### config.mk
export PLATFORM = ihp-sg13g2
export DESIGN_NAME = scan_test_ctrl
export DESIGN_NICKNAME = d
export VERILOG_FILES = /design/src/rtl/scan_test_ctrl.sv
export SDC_FILE = /design/constraint.sdc
export NUM_CORES = 1
export LEC_CHECK = 0
export BUFFER_PORTS_ARGS = -buffer_cell sg13g2_buf_2
export CORE_MARGIN = 20
export CORE_UTILIZATION = 55
export DETAILED_ROUTE_END_ITERATION = 10
export PLACE_DENSITY = 0.8
export SYNTH_ARGS = -nofsm -noshare
export SYNTH_HDL_FRONTEND = slang
export SYNTH_SLANG_ARGS = --single-unit
### constraint.sdc
create_clock -name clk -period 2.7 [get_ports clk]
set_clock_uncertainty 0.15 [all_clocks]
set_input_delay 0.54 -clock clk [delete_from_list [all_inputs] [get_ports clk]]
set_output_delay 0.54 -clock clk [all_outputs]
set_load 0.005 [all_outputs]
### src/rtl/scan_test_ctrl.sv
// Scan-test initiator: loads patterns into a scan chain, applies one capture cycle,
// unloads each response under the next load and tallies pass/fail per pattern.
module scan_test_ctrl #(
    parameter int CHAIN_LEN = 3,
    parameter int CNT_W     = 8
) (
    input  logic                 clk,
    input  logic                 rst,
    input  logic                 pat_valid,
    output logic                 pat_ready,
    input  logic [CHAIN_LEN-1:0] pat_data,
    input  logic                 pat_pi,
    input  logic [CHAIN_LEN-1:0] pat_exp,
    input  logic                 pat_exp_po,
    input  logic                 pat_last,
    output logic                 scan_enable,
    output logic                 scan_in,
    output logic                 dut_inp,
    input  logic                 scan_out,
    input  logic                 dut_out,
    output logic                 busy,
    output logic                 done,
    output logic                 fail,
    output logic                 underrun,
    output logic [CNT_W-1:0]     pat_cnt,
    output logic [CNT_W-1:0]     fail_cnt
);
    localparam int SC_W = $clog2(CHAIN_LEN);

    typedef enum logic [1:0] {IDLE, SHIFT, CAPTURE, DONE} state_t;

    state_t               state_q;
    logic [CHAIN_LEN-2:0] shreg_q;
    logic [CHAIN_LEN-2:0] resp_q;
    logic [SC_W-1:0]      shift_cnt_q;
    logic                 pi_q;
    logic                 exp_po_q;
    logic                 last_q;
    logic [CHAIN_LEN-1:0] exp_q;
    logic [CHAIN_LEN-1:0] prev_exp_q;
    logic                 have_resp_q;
    logic                 pend_po_fail_q;
    logic                 flush_q;
    logic                 scan_enable_q;
    logic                 scan_in_q;
    logic                 dut_inp_q;
    logic                 fail_q;
    logic                 underrun_q;
    logic [CNT_W-1:0]     pat_cnt_q;
    logic [CNT_W-1:0]     fail_cnt_q;

    logic                 xfer;
    logic                 last_shift;
    logic [CHAIN_LEN-1:0] resp_word_d;
    logic [CNT_W-1:0]     pat_cnt_d;
    logic [CNT_W-1:0]     fail_cnt_d;

    assign pat_ready   = !rst && ((state_q == IDLE) || (state_q == CAPTURE && !last_q));
    assign xfer        = pat_valid && pat_ready;
    assign last_shift  = (shift_cnt_q == SC_W'(CHAIN_LEN - 1));
    assign resp_word_d = {resp_q, scan_out};
    assign pat_cnt_d   = (&pat_cnt_q)  ? pat_cnt_q  : pat_cnt_q + CNT_W'(1);
    assign fail_cnt_d  = (&fail_cnt_q) ? fail_cnt_q : fail_cnt_q + CNT_W'(1);

    always_ff @(posedge clk) begin
        if (rst) begin
            state_q        <= IDLE;
            shreg_q        <= '0;
            resp_q         <= '0;
            shift_cnt_q    <= '0;
            pi_q           <= 1'b0;
            exp_po_q       <= 1'b0;
            last_q         <= 1'b0;
            exp_q          <= '0;
            prev_exp_q     <= '0;
            have_resp_q    <= 1'b0;
            pend_po_fail_q <= 1'b0;
            flush_q        <= 1'b0;
            scan_enable_q  <= 1'b0;
            scan_in_q      <= 1'b0;
            dut_inp_q      <= 1'b0;
            fail_q         <= 1'b0;
            underrun_q     <= 1'b0;
            pat_cnt_q      <= '0;
            fail_cnt_q     <= '0;
        end else begin
            case (state_q)
                IDLE: begin
                    if (pat_valid) begin
                        fail_q         <= 1'b0;
                        underrun_q     <= 1'b0;
                        pat_cnt_q      <= '0;
                        fail_cnt_q     <= '0;
                        have_resp_q    <= 1'b0;
                        pend_po_fail_q <= 1'b0;
                        flush_q        <= 1'b0;
                    end
                end
                SHIFT: begin
                    // Response arrives flop CHAIN_LEN-1 first, so it fills from the MSB down.
                    resp_q      <= resp_word_d[CHAIN_LEN-2:0];
                    shreg_q     <= shreg_q << 1;
                    scan_in_q   <= shreg_q[CHAIN_LEN-2];
                    shift_cnt_q <= shift_cnt_q + SC_W'(1);
                    if (last_shift) begin
                        shift_cnt_q   <= '0;
                        scan_enable_q <= 1'b0;
                        scan_in_q     <= 1'b0;
                        if (have_resp_q && ((resp_word_d != prev_exp_q) || pend_po_fail_q)) begin
                            fail_cnt_q <= fail_cnt_d;
                            fail_q     <= 1'b1;
                        end
                        if (flush_q) begin
                            state_q <= DONE;
                        end else begin
                            dut_inp_q <= pi_q;
                            state_q   <= CAPTURE;
                        end
                    end
                end
                CAPTURE: begin
                    dut_inp_q      <= 1'b0;
                    pend_po_fail_q <= (dut_out != exp_po_q);
                    pat_cnt_q      <= pat_cnt_d;
                    prev_exp_q     <= exp_q;
                    have_resp_q    <= 1'b1;
                    if (last_q) begin
                        // Flush: shift zeros purely to unload the final response.
                        flush_q       <= 1'b1;
                        shreg_q       <= '0;
                        scan_in_q     <= 1'b0;
                        scan_enable_q <= 1'b1;
                        shift_cnt_q   <= '0;
                        state_q       <= SHIFT;
                    end else if (!pat_valid) begin
                        underrun_q <= 1'b1;
                        fail_q     <= 1'b1;
                        state_q    <= DONE;
                    end
                end
                DONE: begin
                    state_q <= IDLE;
                end
                default: begin
                    state_q <= IDLE;
                end
            endcase

            if (xfer) begin
                shreg_q       <= pat_data[CHAIN_LEN-2:0];
                pi_q          <= pat_pi;
                exp_q         <= pat_exp;
                exp_po_q      <= pat_exp_po;
                last_q        <= pat_last;
                scan_enable_q <= 1'b1;
                scan_in_q     <= pat_data[CHAIN_LEN-1];
                dut_inp_q     <= 1'b0;
                shift_cnt_q   <= '0;
                state_q       <= SHIFT;
            end
        end
    end

    assign scan_enable = scan_enable_q;
    assign scan_in     = scan_in_q;
    assign dut_inp     = dut_inp_q;
    assign busy        = (state_q == SHIFT) || (state_q == CAPTURE);
    assign done        = (state_q == DONE);
    assign fail        = fail_q;
    assign underrun    = underrun_q;
    assign pat_cnt     = pat_cnt_q;
    assign fail_cnt    = fail_cnt_q;

endmodule
### ihp-sg13g2_excerpts/config.mk
# From ihp-sg13g2/config.mk (excerpt)
# A value set with ?= is a default, which the design's own settings replace.
export DONT_USE_CELLS += \
sg13g2_lgcp_1 \
sg13g2_sighold \
sg13g2_slgcp_1 \
sg13g2_dfrbp_2
export MIN_ROUTING_LAYER    ?= Metal2
export MAX_ROUTING_LAYER    ?= Metal5
### ihp-sg13g2_excerpts/tech.lef
# From ihp-sg13g2/lef/sg13g2_tech.lef (excerpt)
LAYER Metal1
  TYPE ROUTING ;
  DIRECTION HORIZONTAL ;
  PITCH 0.42 ;
  WIDTH 0.16 ;
END Metal1
LAYER Metal2
  TYPE ROUTING ;
  DIRECTION VERTICAL ;
  PITCH 0.48 ;
  WIDTH 0.20 ;
END Metal2
LAYER Metal3
  TYPE ROUTING ;
  DIRECTION HORIZONTAL ;
  PITCH 0.42 ;
  WIDTH 0.20 ;
END Metal3
LAYER Metal4
  TYPE ROUTING ;
  DIRECTION VERTICAL ;
  PITCH 0.48 ;
  WIDTH 0.20 ;
END Metal4
LAYER Metal5
  TYPE ROUTING ;
  DIRECTION HORIZONTAL ;
  PITCH 0.42 ;
  WIDTH 0.20 ;
END Metal5
# From ihp-sg13g2/lef/sg13g2_stdcell.lef (excerpt)
SITE CoreSite
  CLASS CORE ;
  SIZE 0.48 BY 3.78 ;
END CoreSite
### ihp-sg13g2_excerpts/setRC.tcl
# From ihp-sg13g2/setRC.tcl (excerpt)
# kohm/um and pF/um, for estimates until the routed wires are extracted.
set_layer_rc -layer Metal2 -resistance 2.53519E-03 -capacitance 1.69121E-04
set_layer_rc -layer Metal3 -resistance 1.54329E-03 -capacitance 1.82832E-04
set_layer_rc -layer Metal4 -resistance 6.31424E-04 -capacitance 1.66454E-04
set_layer_rc -layer Metal5 -resistance 6.84051E-04 -capacitance 8.57431E-05
set_wire_rc -signal -resistance 2.07259E-03 -capacitance 1.73072E-04
set_wire_rc -clock -resistance 2.48603E-03 -capacitance 1.44812E-04
### ihp-sg13g2_excerpts/cells.lib
/* An excerpt, not the whole library; the values are those that the flow read. Cells: for some kinds
   of gate, the type with the most instances after synthesis (run 1). It also covers part of the
   worst setup path after layout (run 1). Some of that path's arcs have their delay table, in full.
   Of an arc's conditions, only those that set its delay on the path are kept. The other tables are
   samples, cut to their first index points. Other cells, attributes and tables are omitted. */
/* ihp-sg13g2/lib/sg13g2_stdcell_typ_1p20V_25C.lib */
library (sg13g2_stdcell_typ_1p20V_25C) {
  delay_model : table_lookup;
  capacitive_load_unit (1,pf);
  leakage_power_unit : "1pW";
  time_unit : "1ns";
  voltage_unit : "1V";
  nom_temperature : 25;
  nom_voltage : 1.2;
  operating_conditions (sg13g2_stdcell_typ_1p20V_25C) {
    process : 1;
    temperature : 25;
    voltage : 1.2;
  }
  power_lut_template (POWER_7x7ds1) {
    variable_1 : input_transition_time;
    variable_2 : total_output_net_capacitance;
  }
  lu_table_template (TIMING_DELAY_7x7ds1) {
    variable_1 : input_net_transition;
    variable_2 : total_output_net_capacitance;
  }
  power_lut_template (passive_POWER_7x1ds1) {
    variable_1 : input_transition_time;
  }
  cell (sg13g2_a21oi_1) {
    area : 9.072;
    cell_leakage_power : 114.477;
    pin (Y) {
      direction : "output";
      function : "!((A1*A2)+B1)";
      timing () {
        related_pin : "B1";
        timing_sense : negative_unate;
        timing_type : combinational;
        when : "(A1 * !A2)";
        cell_rise (TIMING_DELAY_7x7ds1) {
          index_1 ("0.0186, 0.0966, 0.174, 0.3294, 0.6408, 1.263, 2.5074");
          index_2 ("0.001, 0.0234, 0.039, 0.0648, 0.108, 0.18, 0.3");
          values ( \
            "0.0442518, 0.177882, 0.26846, 0.41776, 0.667508, 1.08338, 1.7764", \
            "0.0714742, 0.213119, 0.303945, 0.453705, 0.703854, 1.11994, 1.81422", \
            "0.0880628, 0.246723, 0.338496, 0.488213, 0.738568, 1.15557, 1.84807", \
            "0.110441, 0.306734, 0.407092, 0.56081, 0.811394, 1.22783, 1.92065", \
            "0.141166, 0.397947, 0.520893, 0.695059, 0.958079, 1.3774, 2.0701", \
            "0.181362, 0.523613, 0.681658, 0.900786, 1.2082, 1.66193, 2.36418", \
            "0.233712, 0.687653, 0.901985, 1.1898, 1.58521, 2.13159, 2.91669" \
          );
        }
      }
      internal_power () {
        related_pin : "B1";
        rise_power (POWER_7x7ds1) {
          index_1 ("0.0186, 0.0966");
          index_2 ("0.001, 0.0234, 0.039");
          values ( \
            "0.00220478, 0.00264468, 0.0026041", \
            "0.00214634, 0.00240001, 0.00244723" \
          );
        }
      }
    }
    pin (A1) {
      direction : "input";
      capacitance : 0.00301392;
    }
    pin (A2) {
      direction : "input";
      capacitance : 0.00304949;
    }
    pin (B1) {
      direction : "input";
      capacitance : 0.00287829;
    }
  }
  cell (sg13g2_buf_2) {
    area : 9.072;
    pin (X) {
      direction : "output";
      function : "A";
      timing () {
        related_pin : "A";
        timing_sense : positive_unate;
        timing_type : combinational;
        cell_rise (TIMING_DELAY_7x7ds1) {
          index_1 ("0.0186, 0.0966, 0.174, 0.3294, 0.6408, 1.263, 2.5074");
          index_2 ("0.001, 0.0468, 0.078, 0.1296, 0.216, 0.36, 0.6");
          values ( \
            "0.0560683, 0.126202, 0.169967, 0.241918, 0.362315, 0.562233, 0.895548", \
            "0.0935084, 0.164723, 0.20844, 0.280341, 0.400506, 0.601202, 0.934418", \
            "0.117733, 0.190429, 0.234213, 0.306203, 0.42641, 0.626761, 0.960431", \
            "0.152792, 0.229717, 0.272788, 0.344359, 0.46425, 0.664215, 0.997503", \
            "0.200937, 0.287749, 0.330368, 0.401223, 0.520785, 0.719891, 1.05289", \
            "0.26609, 0.368462, 0.411913, 0.48229, 0.601108, 0.800279, 1.13212", \
            "0.354724, 0.48041, 0.528316, 0.600564, 0.719995, 0.917843, 1.24889" \
          );
        }
      }
    }
    pin (A) {
      direction : "input";
      capacitance : 0.00261926;
    }
  }
  cell (sg13g2_dfrbpq_1) {
    area : 48.9888;
    cell_leakage_power : 510.516;
    pin (Q) {
      direction : "output";
      function : "IQ";
    }
    pin (CLK) {
      direction : "input";
      capacitance : 0.00276968;
      internal_power () {
        rise_power (passive_POWER_7x1ds1) {
          index_1 ("0.0186, 0.0966");
          values ( \
            "0.0110468, 0.0106605" \
          );
        }
      }
    }
    pin (D) {
      direction : "input";
      capacitance : 0.00141962;
    }
    pin (RESET_B) {
      direction : "input";
      capacitance : 0.00508666;
    }
    ff (IQ,IQN) {
      clear : "RESET_B'";
      clocked_on : "CLK";
      next_state : "D";
    }
  }
  cell (sg13g2_nand2_1) {
    area : 7.2576;
    cell_leakage_power : 81.2456;
    pin (Y) {
      direction : "output";
      function : "!(A*B)";
    }
    pin (A) {
      direction : "input";
      capacitance : 0.00288593;
    }
    pin (B) {
      direction : "input";
      capacitance : 0.00297812;
    }
  }
  cell (sg13g2_nor2_1) {
    area : 7.2576;
    cell_leakage_power : 82.9235;
    pin (Y) {
      direction : "output";
      function : "!(A+B)";
    }
    pin (A) {
      direction : "input";
      capacitance : 0.00304068;
    }
    pin (B) {
      direction : "input";
      capacitance : 0.00291906;
    }
  }
  cell (sg13g2_nor2b_1) {
    area : 9.072;
    pin (Y) {
      direction : "output";
      function : "!(A+!B_N)";
      timing () {
        related_pin : "B_N";
        timing_sense : positive_unate;
        timing_type : combinational;
        cell_rise (TIMING_DELAY_7x7ds1) {
          index_1 ("0.0186, 0.0966, 0.174, 0.3294, 0.6408, 1.263, 2.5074");
          index_2 ("0.001, 0.0234, 0.039, 0.0648, 0.108, 0.18, 0.3");
          values ( \
            "0.0718906, 0.203199, 0.292994, 0.441362, 0.689935, 1.10338, 1.79305", \
            "0.105429, 0.236985, 0.327056, 0.475574, 0.724119, 1.13847, 1.82787", \
            "0.126989, 0.258726, 0.348764, 0.49739, 0.746092, 1.15988, 1.85035", \
            "0.15766, 0.290193, 0.380441, 0.529099, 0.777586, 1.19165, 1.88131", \
            "0.199678, 0.335331, 0.425212, 0.574097, 0.822785, 1.23694, 1.92687", \
            "0.257633, 0.399417, 0.489182, 0.638048, 0.887326, 1.3009, 1.99071", \
            "0.33249, 0.488753, 0.578974, 0.728364, 0.977157, 1.39116, 2.08124" \
          );
        }
      }
    }
    pin (A) {
      direction : "input";
      capacitance : 0.00292348;
    }
    pin (B_N) {
      direction : "input";
      capacitance : 0.00226593;
    }
  }
}
# Yosys cells after proc, flatten, opt, wreduce, memory -nomap -nowiden
# Index checks and enable logic that the tools add are counted.
totals:
  output_inout_bits: 24
  register_bits: 41
  in_bits: 14
  elab_cells: 113
classes:
  n_reduce_logical: 32
  n_eq_ne: 19
  n_addsub: 3
  n_mux: 39
op_table:
  columns: ["cell", "n"]
  rows:
  - ["$mux 8", 5]
  - ["$pmux 8 s2", 2]
  - ["$ne 2x2->1 const B", 9]
  - ["$reduce_and 3->1", 6]
  - ["$add 8x1->8 const B", 2]
  - ["$reduce_and 8->1", 2]
  - ["$mux 1", 15]
  - ["$pmux 1 s2", 7]
  - ["$mux 2", 6]
  - ["$ne 3x3->1 const B", 3]
  - ["$reduce_bool 3->1", 3]
  - ["$pmux 2 s2", 2]
  - ["$eq 2x2->1 const B", 3]
  - ["$pmux 2 s3", 1]
  - ["$reduce_and 2->1", 3]
  - ["$reduce_and 6->1", 1]
  - ["$reduce_bool 2->1", 3]
  - ["$reduce_and 5->1", 1]
  - ["$logic_and 1x1->1", 4]
  - ["$ne 4x4->1 const B", 1]
  - ["$reduce_and 4->1", 1]
  - ["$reduce_bool 4->1", 1]
  - ["$logic_or 1x1->1", 3]
  - ["$ne 3x3->1", 1]
  - ["other kinds (7)", 8]

# Longest topological paths before layout
# Gate-level depths: netlist (run 1).
depth:
  word_depth: 7
  depth_mapped: 7
  depth_no_buf: 5

# Least setup slack after synthesis (run 1)
# OpenSTA, ideal clock, no wires.
synth_path:
  path_type: "input to register"
  from: "input port scan_out"
  to: "register fail_cnt_q[0] (netlist: fail_cnt[0])"
  path_stages: 6
  path_slack_ns: 1.259
  arrival_time_ns: 1.165
  setup_time_ns: 0.127
  cell_sequence: "xor2_1 -> nor4_2 -> nor3_1 -> or2_1 -> buf_4 -> o21ai_1"
synth_via:
  elab_chain_len: 5
synth_rtl:
  columns: ["element", "line", "source"]
  rows:
  - ["from (decl)", "19", "input logic scan_out,"]
  - ["$ne 3x3->1", "109", "if (have_resp_q && ((resp_word_d != prev_exp_q) || pend_po_fail_q)) begin"]
  - ["$logic_or 1x1->1", "109", null]
  - ["$logic_and 1x1->1", "109", null]
  - ["$ne 2x2->1 (no line)", null, null]
  - ["$reduce_and 5->1 (no line)", null, null]
  - ["to (signal assigned)", "110", "fail_cnt_q <= fail_cnt_d;"]
  - ["to (decl)", "50", "logic [CNT_W-1:0] fail_cnt_q;"]
# Every way passes these cells.
# A chain may end at the register's enable or synchronous reset.

# Worst setup path in the final report (run 1)
layout_path:
  from: "input port rst"
  to: "output port pat_ready"
layout_via:
  elab_chain_len: 2
layout_rtl:
  columns: ["element", "line", "source"]
  rows:
  - ["from (decl)", "8", "input logic rst,"]
  - ["$logic_not 1->1", "58", "assign pat_ready = !rst && ((state_q == IDLE) || (state_q == CAPTURE && !last_q));"]
  - ["$logic_and 1x1->1", "58", null]
  - ["to (decl)", "10", "output logic pat_ready,"]
# Every way passes these cells.

# Use of the excerpt's cells after synthesis (run 1)
synth_cells_by_type:
  columns: ["lib_cell", "n", "area_um2"]
  rows:
  - ["dfrbpq_1", 41, 2008.5]
  - ["nand2_1", 31, 225.0]
  - ["a21oi_1", 29, 263.1]
  - ["nor2_1", 29, 210.5]
  - ["nor2b_1", 6, 54.4]
  - ["buf_2", 1, 9.1]
  - ["other types (24)", 107, 1164.4]
  - ["all cells", 244, 3934.9]

# Cell delays on the worst setup path of the routed design (run 1)
# Loads are pin plus wire capacitance. Wire resistance can move a delay away from a plain table lookup.
layout_path_start:
  path_type: "input to output"
  port_arrival_ns: 0.5400
layout_arcs:
  columns: ["lib_cell", "pins", "edges", "input_wire_delay_ns", "input_transition_ns", "output_load_pF", "arc_delay_ns"]
  rows:
  - ["buf_2", "A -> X", "fall -> fall", 0.0000, 0.0001, 0.0170, 0.0737]
  - ["buf_1", "A -> X", "fall -> fall", 0.0001, 0.0373, 0.0197, 0.1069]
  - ["a21oi_1", "B1 -> Y", "fall -> rise", 0.0001, 0.0693, 0.0116, 0.1273]
  - ["nor2b_1", "B_N -> Y", "rise -> rise", 0.0001, 0.1227, 0.0051, 0.1367]
  - ["buf_2", "A -> X", "rise -> rise", 0.0001, 0.0755, 0.0072, 0.0930]
layout_path_end:
  arrival_time_ns: 1.0780
  required_ns: 2.0100
  path_slack_ns: 0.9320

==> results of run 1 <==
[power by group through the flow]
stage               Clock, mW  Sequential, mW  Combinational (mW)
floorplan                   0           0.856              0.0556
CTS                     0.279           0.848              0.0723
global placement            0           0.858              0.0697
global route            0.302           0.848              0.0828
finish                  0.274           0.848              0.0734
detailed placement          0           0.858              0.0717
[path summary, 6_finish.rpt]
kind / endpoint / slack (ns) / cells past startpoint
setup / recovery: pat_ready / 0.93 / 5
hold reg to reg: flush_q$_SDFFE_PP0P_ / 0.14 / 2
hold / removal: flush_q$_SDFFE_PP0P_ / 0.14 / 2
setup reg to reg: pat_cnt[3]$_SDFFE_PP0P_ / 1.14 / 8
[routing by layer]
layer	up-vias	track usage, %	wire (um)
Metal1	1007	-	-
Metal2	846	18.7	4100
Metal3	43	9.36	2860
Metal4	2	0	218
Metal5	-	0	2
[per-stage QoR]
stage	hold WS (ns)	area (um2)	worst slack [ns]	std cells	power, mW
final	0.137	4650	0.932	337	1.20
after global routing	0.157	4650	0.830	337	1.23
after CTS	0.140	4650	0.934	337	1.20
after detailed placement	0.127	4480	0.922	321	0.930
after global placement	0.123	4480	0.971	321	0.927
after floorplan	0.112	4230	1.26	284	0.912
[worst register-to-register path, stage delays in order (launching register included)]
cell and delay, ns:
dfrbpq_1 0.23, buf_1 0.19, nor2b_2 0.19, buf_1 0.19
buf_1 0.20, nand2_1 0.08, o21ai_1 0.05, a21oi_1 0.08
a21oi_1 0.07
[sequential cells by signal (all words and copies together), names as in the netlist, 2 cells and up]
| name | flops |
|---|---|
| exp_q | 3 |
| pat_cnt | 8 |
| resp_q | 2 |
| state_q | 2 |
| shreg_q | 2 |
| prev_exp_q | 3 |
| shift_cnt_q | 2 |
| fail_cnt | 8 |
[layout make-up]
cell class	count	share of cell area (%)
Clock inverter	7	0.820
Tie cell	41	6.40
Clock buffer	9	2.81
Inverter	9	1.05
Timing Repair Buffer	48	8.94
Sequential cell	41	43.2
Multi-Input combinational cell	182	36.8
[logic make-up (layout without fill, tap and decap cells)]
| logic type | after synthesis | after routing | share of synthesized area (%) |
|---|---|---|---|
| other | 1 | 41 | 0.184 |
| and+or+nand+nor | 117 | 117 | 26.5 |
| xor gates and xnor gates | 8 | 8 | 2.95 |
| AOI/OAI and AO/OA | 57 | 57 | 14.0 |
| DFF | 41 | 41 | 51.0 |
| buffers and inverters | 20 | 73 | 5.35 |
[cells in the final DEF, fill, tap and decap left out, types with 3 or more instances in the layout]
cell type,instances
tiehi,41
nor2b_1,6
inv_1,16
buf_1,11
nor2_1,29
and4_1,3
o21ai_1,13
nand2b_1,13
nor2b_2,3
xnor2_1,3
xor2_1,5
nor3_1,8
buf_4,9
dfrbpq_1,41
and2_1,3
nand2b_2,3
nand3_1,9
a22oi_1,13
nand2_1,31
buf_2,37
a21oi_1,29
==> flow_metrics.py, run 1 <==
metrics = {
    "power_and_ir_drop": {
        "ir_drop_v": 0.00252,
        "p_int_mw": 0.998,
        "power_density_nw_per_um2": 257,
        "p_leak_nw": 143,
        "p_sw_share_pct": 16.5,
        "p_switching_mw": 0.197,
        "seqPwrFrac_pct": 70.9,
        "p_comb_share_pct": 6.1,
        "pwr-share-clk_pct": 22.9,
    },
    "placed_design": {
        "place_congestion": 0.490,
        "numPortBuffers": 37,
        "hpwl_um": 5630,
    },
    "route": {
        "via_per_inst": 5.63,
        "routed_wl_um": 7180,
        "drcViolationCount": 0,
        "dr.pass1.iters": 4,
        "vias": 1898,
        "ant_nets": 0,
        "drtIter0Drc": 118,
        "wl_per_cell_um": 21.3,
    },
    "timing": {
        "relSlewSlack_pct": 88.5,
        "setup_tns_ns": 0,
        "drv_fanout": 0,
        "rsz0062_at_grt": "false",
        "hold_viol_final": 0,
        "max_freq_mhz": 566,
        "worst_pin_slew_ns": 0.287,
        "fin_crit_sh_pct": 65.5,
        "slew_violations": 0,
        "finalSetupViolations": 0,
        "min_period_ns": 1.77,
    },
    "worst_setup_path": {
        "slowest_delay_ns": 0.14,
        "worst-path-buf-inv": 3,
        "crit_path_start_kind": "primary input",
        "crit_arrival_ns": 1.08,
        "r2r_start": "state_q[1]$_SDFFE_PP0P_",
        "end_kind": "output pin",
        "worstPathRequired_ns": 2.01,
        "crit_type": "primary input to output pin",
        "crit_slowest_cell": "nor2b_1",
        "path_cells": "buf_2 > buf_1 > a21oi_1 > nor2b_1 > buf_2",
        "crit_top_cell": "buf_2",
        "cp_top_family": "buffers and inverters",
        "cp_max_fo": 5,
        "crit_path_start": "rst",
    },
    "clock_tree": {
        "cts_resized": 0,
        "clock_sinks": 41,
        "cts.clk_slew.worst_paths_ns": 0.05,
        "clk_latency_ns": 0.23,
        "cts_tree": "built",
        "cts_buffers": 9,
        "h-tree-depth": 3,
        "hold_buffers": 0,
        "clockBufferDepth": 2,
        "postCtsSetupBuffers": 0,
        "root_buffer": "buf_4",
    },
    "yosys": {
        "synth.top_cell.area_share_pct": 51.0,
        "yosys.area.top_type": "dfrbpq_1",
        "synth_most_common_cell": "dfrbpq_1",
        "ys.flop_type": "dfrbpq_1",
        "synth.avg_cell_area_um2": 16.1,
        "ys_ff_latch": 41,
        "synth_area_um2": 3940,
        "synth_cell_type_count": 30,
        "synth_cells": 244,
        "ys_top_cells_by_count": "dfrbpq_1 (41), nand2_1 (31), a21oi_1 (29), nor2_1 (29)",
        "netlist_top_cells_area": "dfrbpq_1 (51%), a21oi_1 (6.7%), nand2_1 (5.7%), nor2_1 (5.3%), a22oi_1 (3.6%)",
        "ys_warn_count": 1,
        "synth-seq-area-share_pct": 51.0,
    },
    "die": {
        "pin_count": 38,
        "core.rowCount": 21,
        "num_tap_cells": 0,
        "die_y_um": 125,
        "die_x_um": 125,
        "core_area_um2": 6670,
        "start_util_pct": 59.0,
        "die-area_um2": 15500,
    },
    "final_layout": {
        "multi_input_area_um2": 1710,
        "drive_gt1_share_pct": 16.3,
        "diodes": 0,
        "final_core_util_pct": 69.7,
        "regArea_um2": 2010,
        "n_fill_cell": 346,
        "syn2layout_area_growth_pct": 18.1,
        "final_nets": 346,
    },
    "status": {
        "status": "completed",
    },
    "hold_path": {
        "hp-start": "flush_q$_SDFFE_PP0P_",
        "holdCritPathClass": "flip-flop to flip-flop",
    },
    "global_routing": {
        "track_usage_pct": 6.72,
        "grt_pass1_vias": 1900,
        "antenna_found_initial": 0,
        "grt_max_degree": 9,
        "grt_pass1_wl_um": 11700,
        "grt-ovfl-total": 0,
    },
    "flow_run": {
        "drv_cap": 0,
    },
}
(Power assumes the default switching activity.)
==> run 2, diff against run 1 <==
--- a/config.mk
+++ b/config.mk
@@ -7,9 +7,9 @@
 export LEC_CHECK = 0
 export BUFFER_PORTS_ARGS = -buffer_cell sg13g2_buf_2
 export CORE_MARGIN = 20
-export CORE_UTILIZATION = 55
+export CORE_UTILIZATION = 51
 export DETAILED_ROUTE_END_ITERATION = 10
-export PLACE_DENSITY = 0.8
+export PLACE_DENSITY = 0.78
 export SYNTH_ARGS = -nofsm -noshare
 export SYNTH_HDL_FRONTEND = slang
 export SYNTH_SLANG_ARGS = --single-unit
==> constraint.sdc (replaced) <==
create_clock -name clk -period 1.4 [get_ports clk]
set_clock_uncertainty 0.15 [all_clocks]
set_input_delay 0.28 -clock clk [delete_from_list [all_inputs] [get_ports clk]]
set_output_delay 0.28 -clock clk [all_outputs]
set_load 0.005 [all_outputs]
==> run 2 against run 1 <==
  * Sequential share of layout area is 0.79 points lower
  * Non-clock buffer count up 9
  * Sequential power up 92%
  * Combinational power rose by 100%
  * Critical path depth is 1 lower
  * Sequential cell count unchanged
  * Die area is 5.3% higher
  * First-iteration DRC count shrank 14%
  * Final cell count rose by 2.7%
  * Global-route usage fell by 0.72 points
  * Utilization shrank 4.5 points
==> flow_metrics.py, run 2 (same netlist as run 1, synthesis figures left out) <==
metrics = {
    "status": {
        "status": "completed",
    },
    "placed_design": {
        "post_dp_cell_area_um2": 4540,
        "place_congestion": 0.507,
        "placed_cells_incl_taps": 328,
        "numPortBuffers": 37,
        "hpwl_um": 5260,
        "dp_slack_ns": 0.0639,
    },
    "timing": {
        "hold_viol_final": 0,
        "fin_ws_ns": 0.0909,
        "finalSetupViolations": 0,
        "max_freq_mhz": 764,
        "fin_crit_sh_pct": 93.5,
        "whs_ns": 0.0595,
        "setup_tns_ns": 0,
        "worst_pin_slew_ns": 0.221,
        "relSlewSlack_pct": 91.2,
        "min_period_ns": 1.31,
        "drv_fanout": 0,
        "slew_violations": 0,
    },
    "clock_tree": {
        "root_buffer": "buf_4",
        "hold_buffers": 0,
        "cts_buffers": 9,
        "clockBufferDepth": 2,
        "cts.clk_slew.worst_paths_ns": 0.04,
        "cts_tree": "built",
        "h-tree-depth": 3,
        "clk_latency_ns": 0.23,
        "clock_sinks": 41,
    },
    "die": {
        "num_tap_cells": 0,
        "core_area_um2": 7260,
        "core.rowCount": 22,
        "die_x_um": 128,
        "start_util_pct": 54.2,
        "pin_count": 38,
        "die-area_um2": 16300,
        "die_y_um": 128,
    },
    "power_and_ir_drop": {
        "p_leak_nw": 174,
        "seqPwrFrac_pct": 70.9,
        "pwr-share-clk_pct": 22.7,
        "p_switching_mw": 0.372,
        "p_sw_share_pct": 16.2,
        "ir_drop_v": 0.00774,
        "power_density_nw_per_um2": 487,
        "p_total_mw": 2.30,
        "p_int_mw": 1.93,
        "p_comb_share_pct": 6.4,
    },
    "flow_run": {
        "drv_cap": 0,
    },
    "global_routing": {
        "grt_pass1_vias": 1811,
        "track_usage_pct": 6.00,
        "grt-ovfl-total": 0,
        "grt_max_degree": 9,
        "antenna_found_initial": 0,
        "grt_pass1_wl_um": 10800,
    },
    "final_layout": {
        "multi_input_area_um2": 1720,
        "diodes": 0,
        "final_core_util_pct": 65.2,
        "final_cells": 346,
        "n_fill_cell": 396,
        "final_common_cell": "buf_2",
        "syn2layout_area_growth_pct": 20.3,
        "final_nets": 355,
        "regArea_um2": 2010,
        "fin_area_um2": 4740,
        "layout_common_cells": "buf_2 (43), dfrbpq_1 (41), tiehi (41)",
        "drive_gt1_share_pct": 18.2,
    },
    "hold_path": {
        "holdCritPathClass": "primary input to flip-flop",
    },
    "worst_setup_path": {
        "crit_arrival_ns": 0.88,
        "end_kind": "output pin",
        "crit_type": "flip-flop to output pin",
        "worstPathRequired_ns": 0.97,
        "cp_max_fo": 6,
        "crit_path_start_kind": "flip-flop",
    },
    "route": {
        "drcViolationCount": 0,
        "routed_wl_um": 6730,
        "vias": 1828,
        "dr_wl_metal4_um": 146,
        "dr.pass1.iters": 4,
        "wl_metal3_um": 2860,
        "wl_per_cell_um": 19.5,
        "wl_metal2_um": 3730,
        "ant_nets": 0,
        "drtIter0Drc": 102,
        "via_per_inst": 5.28,
    },
}
## run 2: cell types whose count changed in the layout (fill, tap and decap cells not counted)
cell,change
buf_2,+6
buf_1,+3
a21oi_1,-1
a21oi_2,+1
nand2b_1,-1
nand2b_2,+1
## run 2: final timing paths
kind         depth (start not counted)                          end  slack [ns]                     from
max                                  4                    pat_ready        0.09  state_q[1]$_SDFFE_PP0P_
min                                  3        exp_q[1]$_SDFFE_PP0P_        0.06               pat_exp[1]
max reg2reg                          6  pend_po_fail_q$_SDFFE_PP0P_        0.12  state_q[1]$_SDFFE_PP0P_
min reg2reg                          2   prev_exp_q[0]$_SDFFE_PP0P_        0.14    exp_q[0]$_SDFFE_PP0P_
## run 2: cell type report
class / instances / share of cell area (%)
sequential: 41 / 42.4
multi-input combinational: 182 / 36.3
timing repair buffer: 57 / 10.4
tie: 41 / 6.28
clock buffer: 9 / 2.76
inverter: 9 / 1.03
clock inverter: 7 / 0.805
## run 2: metal layers
| metal | vias up | share of wire [%] | GRT usage, % |
|---|---|---|---|
| Metal1 | 1029 | - | - |
| Metal2 | 770 | 55 | 15.8 |
| Metal3 | 29 | 42 | 8.99 |
| Metal4 | 0 | 2.2 | 0.117 |
| Metal5 | - | 0 | 0 |
## run 2: power by group through the flow
stage | sequential (mW) | clock [mW] | combinational [mW]
after detailed placement | 1.65 | 0 | 0.143
after global placement | 1.65 | 0 | 0.141
after CTS | 1.63 | 0.537 | 0.145
after floorplan | 1.65 | 0 | 0.107
final | 1.63 | 0.524 | 0.147
after global routing | 1.63 | 0.589 | 0.168
## run 2: critical path: stages, from the launching register on
cell	delay, ns
dfrbpq_1	0.23
buf_1	0.13
a21oi_2	0.09
nor2b_1	0.11
buf_2	0.08
## run 2: what timing repair did
action,CTS,global route
setup buffers,1,1
pin swaps,0,1
gates resized for setup,0,3
endpoints found under the setup margin,1,4
==> run 3, diff against run 2 <==
==> constraint.sdc (replaced) <==
create_clock -name clk -period 1.4 [get_ports clk]
set_clock_uncertainty 0.15 [all_clocks]
set_input_delay 0.21 -clock clk [delete_from_list [all_inputs] [get_ports clk]]
set_output_delay 0.21 -clock clk [all_outputs]
set_load 0.005 [all_outputs]
==> run 3 against run 2 <==
  * Clock power barely moved
  * Critical path type unchanged
  * Highest routed layer unchanged
  * Global-route usage rose by 0.14 points
  * Setup slack got worse by 0.0097 ns
  * Critical path depth rose by 1
  * Largest cell class unchanged
  * Combinational power rose by 5%
  * Die area did not move
==> flow_metrics.py, run 3 (same netlist as run 1, synthesis figures left out) <==
metrics = {
    "final_layout": {
        "layout_common_cells": "dfrbpq_1 (41), tiehi (41), buf_2 (40)",
        "final_nets": 359,
        "syn2layout_area_growth_pct": 22.2,
        "final_cells": 350,
        "diodes": 0,
        "drive_gt1_share_pct": 16.9,
        "n_fill_cell": 388,
        "final_core_util_pct": 66.2,
    },
    "clock_tree": {
        "root_buffer": "buf_4",
        "h-tree-depth": 3,
        "clock_sinks": 41,
        "cts_tree": "built",
        "cts_buffers": 9,
        "cts.clk_slew.worst_paths_ns": 0.04,
        "clockBufferDepth": 2,
        "clk_latency_ns": 0.23,
    },
    "route": {
        "drtIter0Drc": 34,
        "ant_nets": 0,
        "vias": 1853,
        "routed_wl_um": 7010,
        "via_per_inst": 5.29,
        "drcViolationCount": 0,
        "dr.pass1.iters": 4,
        "wl_per_cell_um": 20.0,
    },
    "global_routing": {
        "grt_max_degree": 9,
        "grt_util_metal2_pct": 16.3,
        "busiest_layer": "Metal2",
        "grt_pass1_vias": 1844,
        "grt-ovfl-total": 0,
        "grt_pass1_wl_um": 11100,
        "track_usage_pct": 6.14,
        "antenna_found_initial": 0,
        "gr-usage-metal3_pct": 9.16,
        "use_metal4_pct": 0,
    },
    "timing": {
        "drv_fanout": 0,
        "min_period_ns": 1.32,
        "rsz0062_at_grt": "false",
        "slew_violations": 0,
        "hold_viol_final": 0,
        "max_freq_mhz": 758,
        "fin_ws_ns": 0.0812,
        "relSlewSlack_pct": 89.4,
        "worst_pin_slew_ns": 0.266,
        "setup_tns_ns": 0,
        "fin_crit_sh_pct": 94.2,
        "finalSetupViolations": 0,
    },
    "worst_setup_path": {
        "r2r_end": "fail_cnt[6]$_SDFFE_PP0P_",
        "worst-path-buf-inv": 3,
        "cp_top_family": "buffers and inverters",
        "worstPathRequired_ns": 1.04,
        "crit_slowest_cell": "dfrbpq_1",
        "crit_path_start_kind": "flip-flop",
        "crit_top_cell": "buf_2",
        "crit_path_start": "state_q[0]$_SDFFE_PP0P_",
        "critPathCapture": "busy",
        "path_cells": "buf_4 > nand2b_1 > buf_2 > nand2_1 > buf_2",
        "crit_arrival_ns": 0.96,
        "end_kind": "output pin",
        "worst-r2r-setup-slack_ns": 0.13,
        "r2r_cells": 5,
        "r2r_start": "fail_cnt[2]$_SDFFE_PP0P_",
        "path_depth": 5,
        "cp_max_fo": 8,
        "crit_type": "flip-flop to output pin",
        "slowest_delay_ns": 0.21,
    },
    "placed_design": {
        "dp_slack_ns": 0.122,
        "place_congestion": 0.508,
        "hpwl_um": 5410,
        "placed_cells_incl_taps": 327,
        "numPortBuffers": 37,
    },
    "die": {
        "start_util_pct": 54.2,
        "die-area_um2": 16300,
        "die_x_um": 128,
        "pin_count": 38,
        "num_tap_cells": 0,
        "die_y_um": 128,
        "core.rowCount": 22,
        "core_area_um2": 7260,
    },
    "status": {
        "status": "completed",
    },
    "hold_path": {
        "holdCritPathClass": "primary input to flip-flop",
        "hp-start": "rst",
        "hold_depth": 2,
    },
    "flow_run": {
        "drv_cap": 0,
    },
    "power_and_ir_drop": {
        "p_leak_nw": 173,
        "ir_drop_v": 0.00777,
        "p_total_mw": 2.31,
        "power_density_nw_per_um2": 480,
    },
}
[run 3: through the flow]
step / cell area [um2] / hold WS (ns)
after floorplan: 4230 / 0.112
after global placement: 4530 / 0.128
after detailed placement: 4530 / 0.134
after CTS: 4790 / 0.00303
after global routing: 4810 / 0.0127
final: 4810 / 0.0185
[run 3: layout make-up]
class | instances | area, um2 | share of cell area (%)
Timing Repair Buffer | 61 | 577 | 12.0
Tie cell | 41 | 298 | 6.19
Clock buffer | 9 | 131 | 2.72
Inverter | 9 | 49.0 | 1.02
Clock inverter | 7 | 38.1 | 0.792
Multi-Input combinational cell | 182 | 1710 | 35.5
Sequential cell | 41 | 2010 | 41.8
[run 3: where the power goes]
part           internal [mW]  switching, mW
clock                  0.251          0.270
sequential              1.62         0.0149
combinational         0.0684         0.0870
total                   1.94          0.371
[run 3: worst min-delay path by stage]
| stage | endpoint | slack (ns) |
|---|---|---|
| 2_1_floorplan | flush_q$_SDFFE_PP0P_ | 0.11 |
| 5_1_grt | fail_cnt[6]$_SDFFE_PP0P_ | 0.01 |
| 3_3_place_gp | prev_exp_q[2]$_SDFFE_PP0P_ | 0.13 |
| 4_1_cts | exp_po_q$_SDFFE_PP0P_ | 0.003 |
| 3_5_place_dp | flush_q$_SDFFE_PP0P_ | 0.13 |
| 6_report | fail_cnt[6]$_SDFFE_PP0P_ | 0.02 |
[run 3: layer usage]
layer / wire length [um] / vias to the layer above / share of wire, %
Metal5: 0 / - / 0
Metal3: 2970 / 22 / 42
Metal4: 141 / 0 / 2.0
Metal1: - / 1030 / -
Metal2: 3900 / 801 / 56
[run 3: repair_timing]
item	4_1_cts	5_1_grt
hold endpoints to repair	5	1
setup endpoints to repair	1	1
hold buffers	5	1
pin swaps	0	0
resized for setup	0	1
setup buffers	1	0
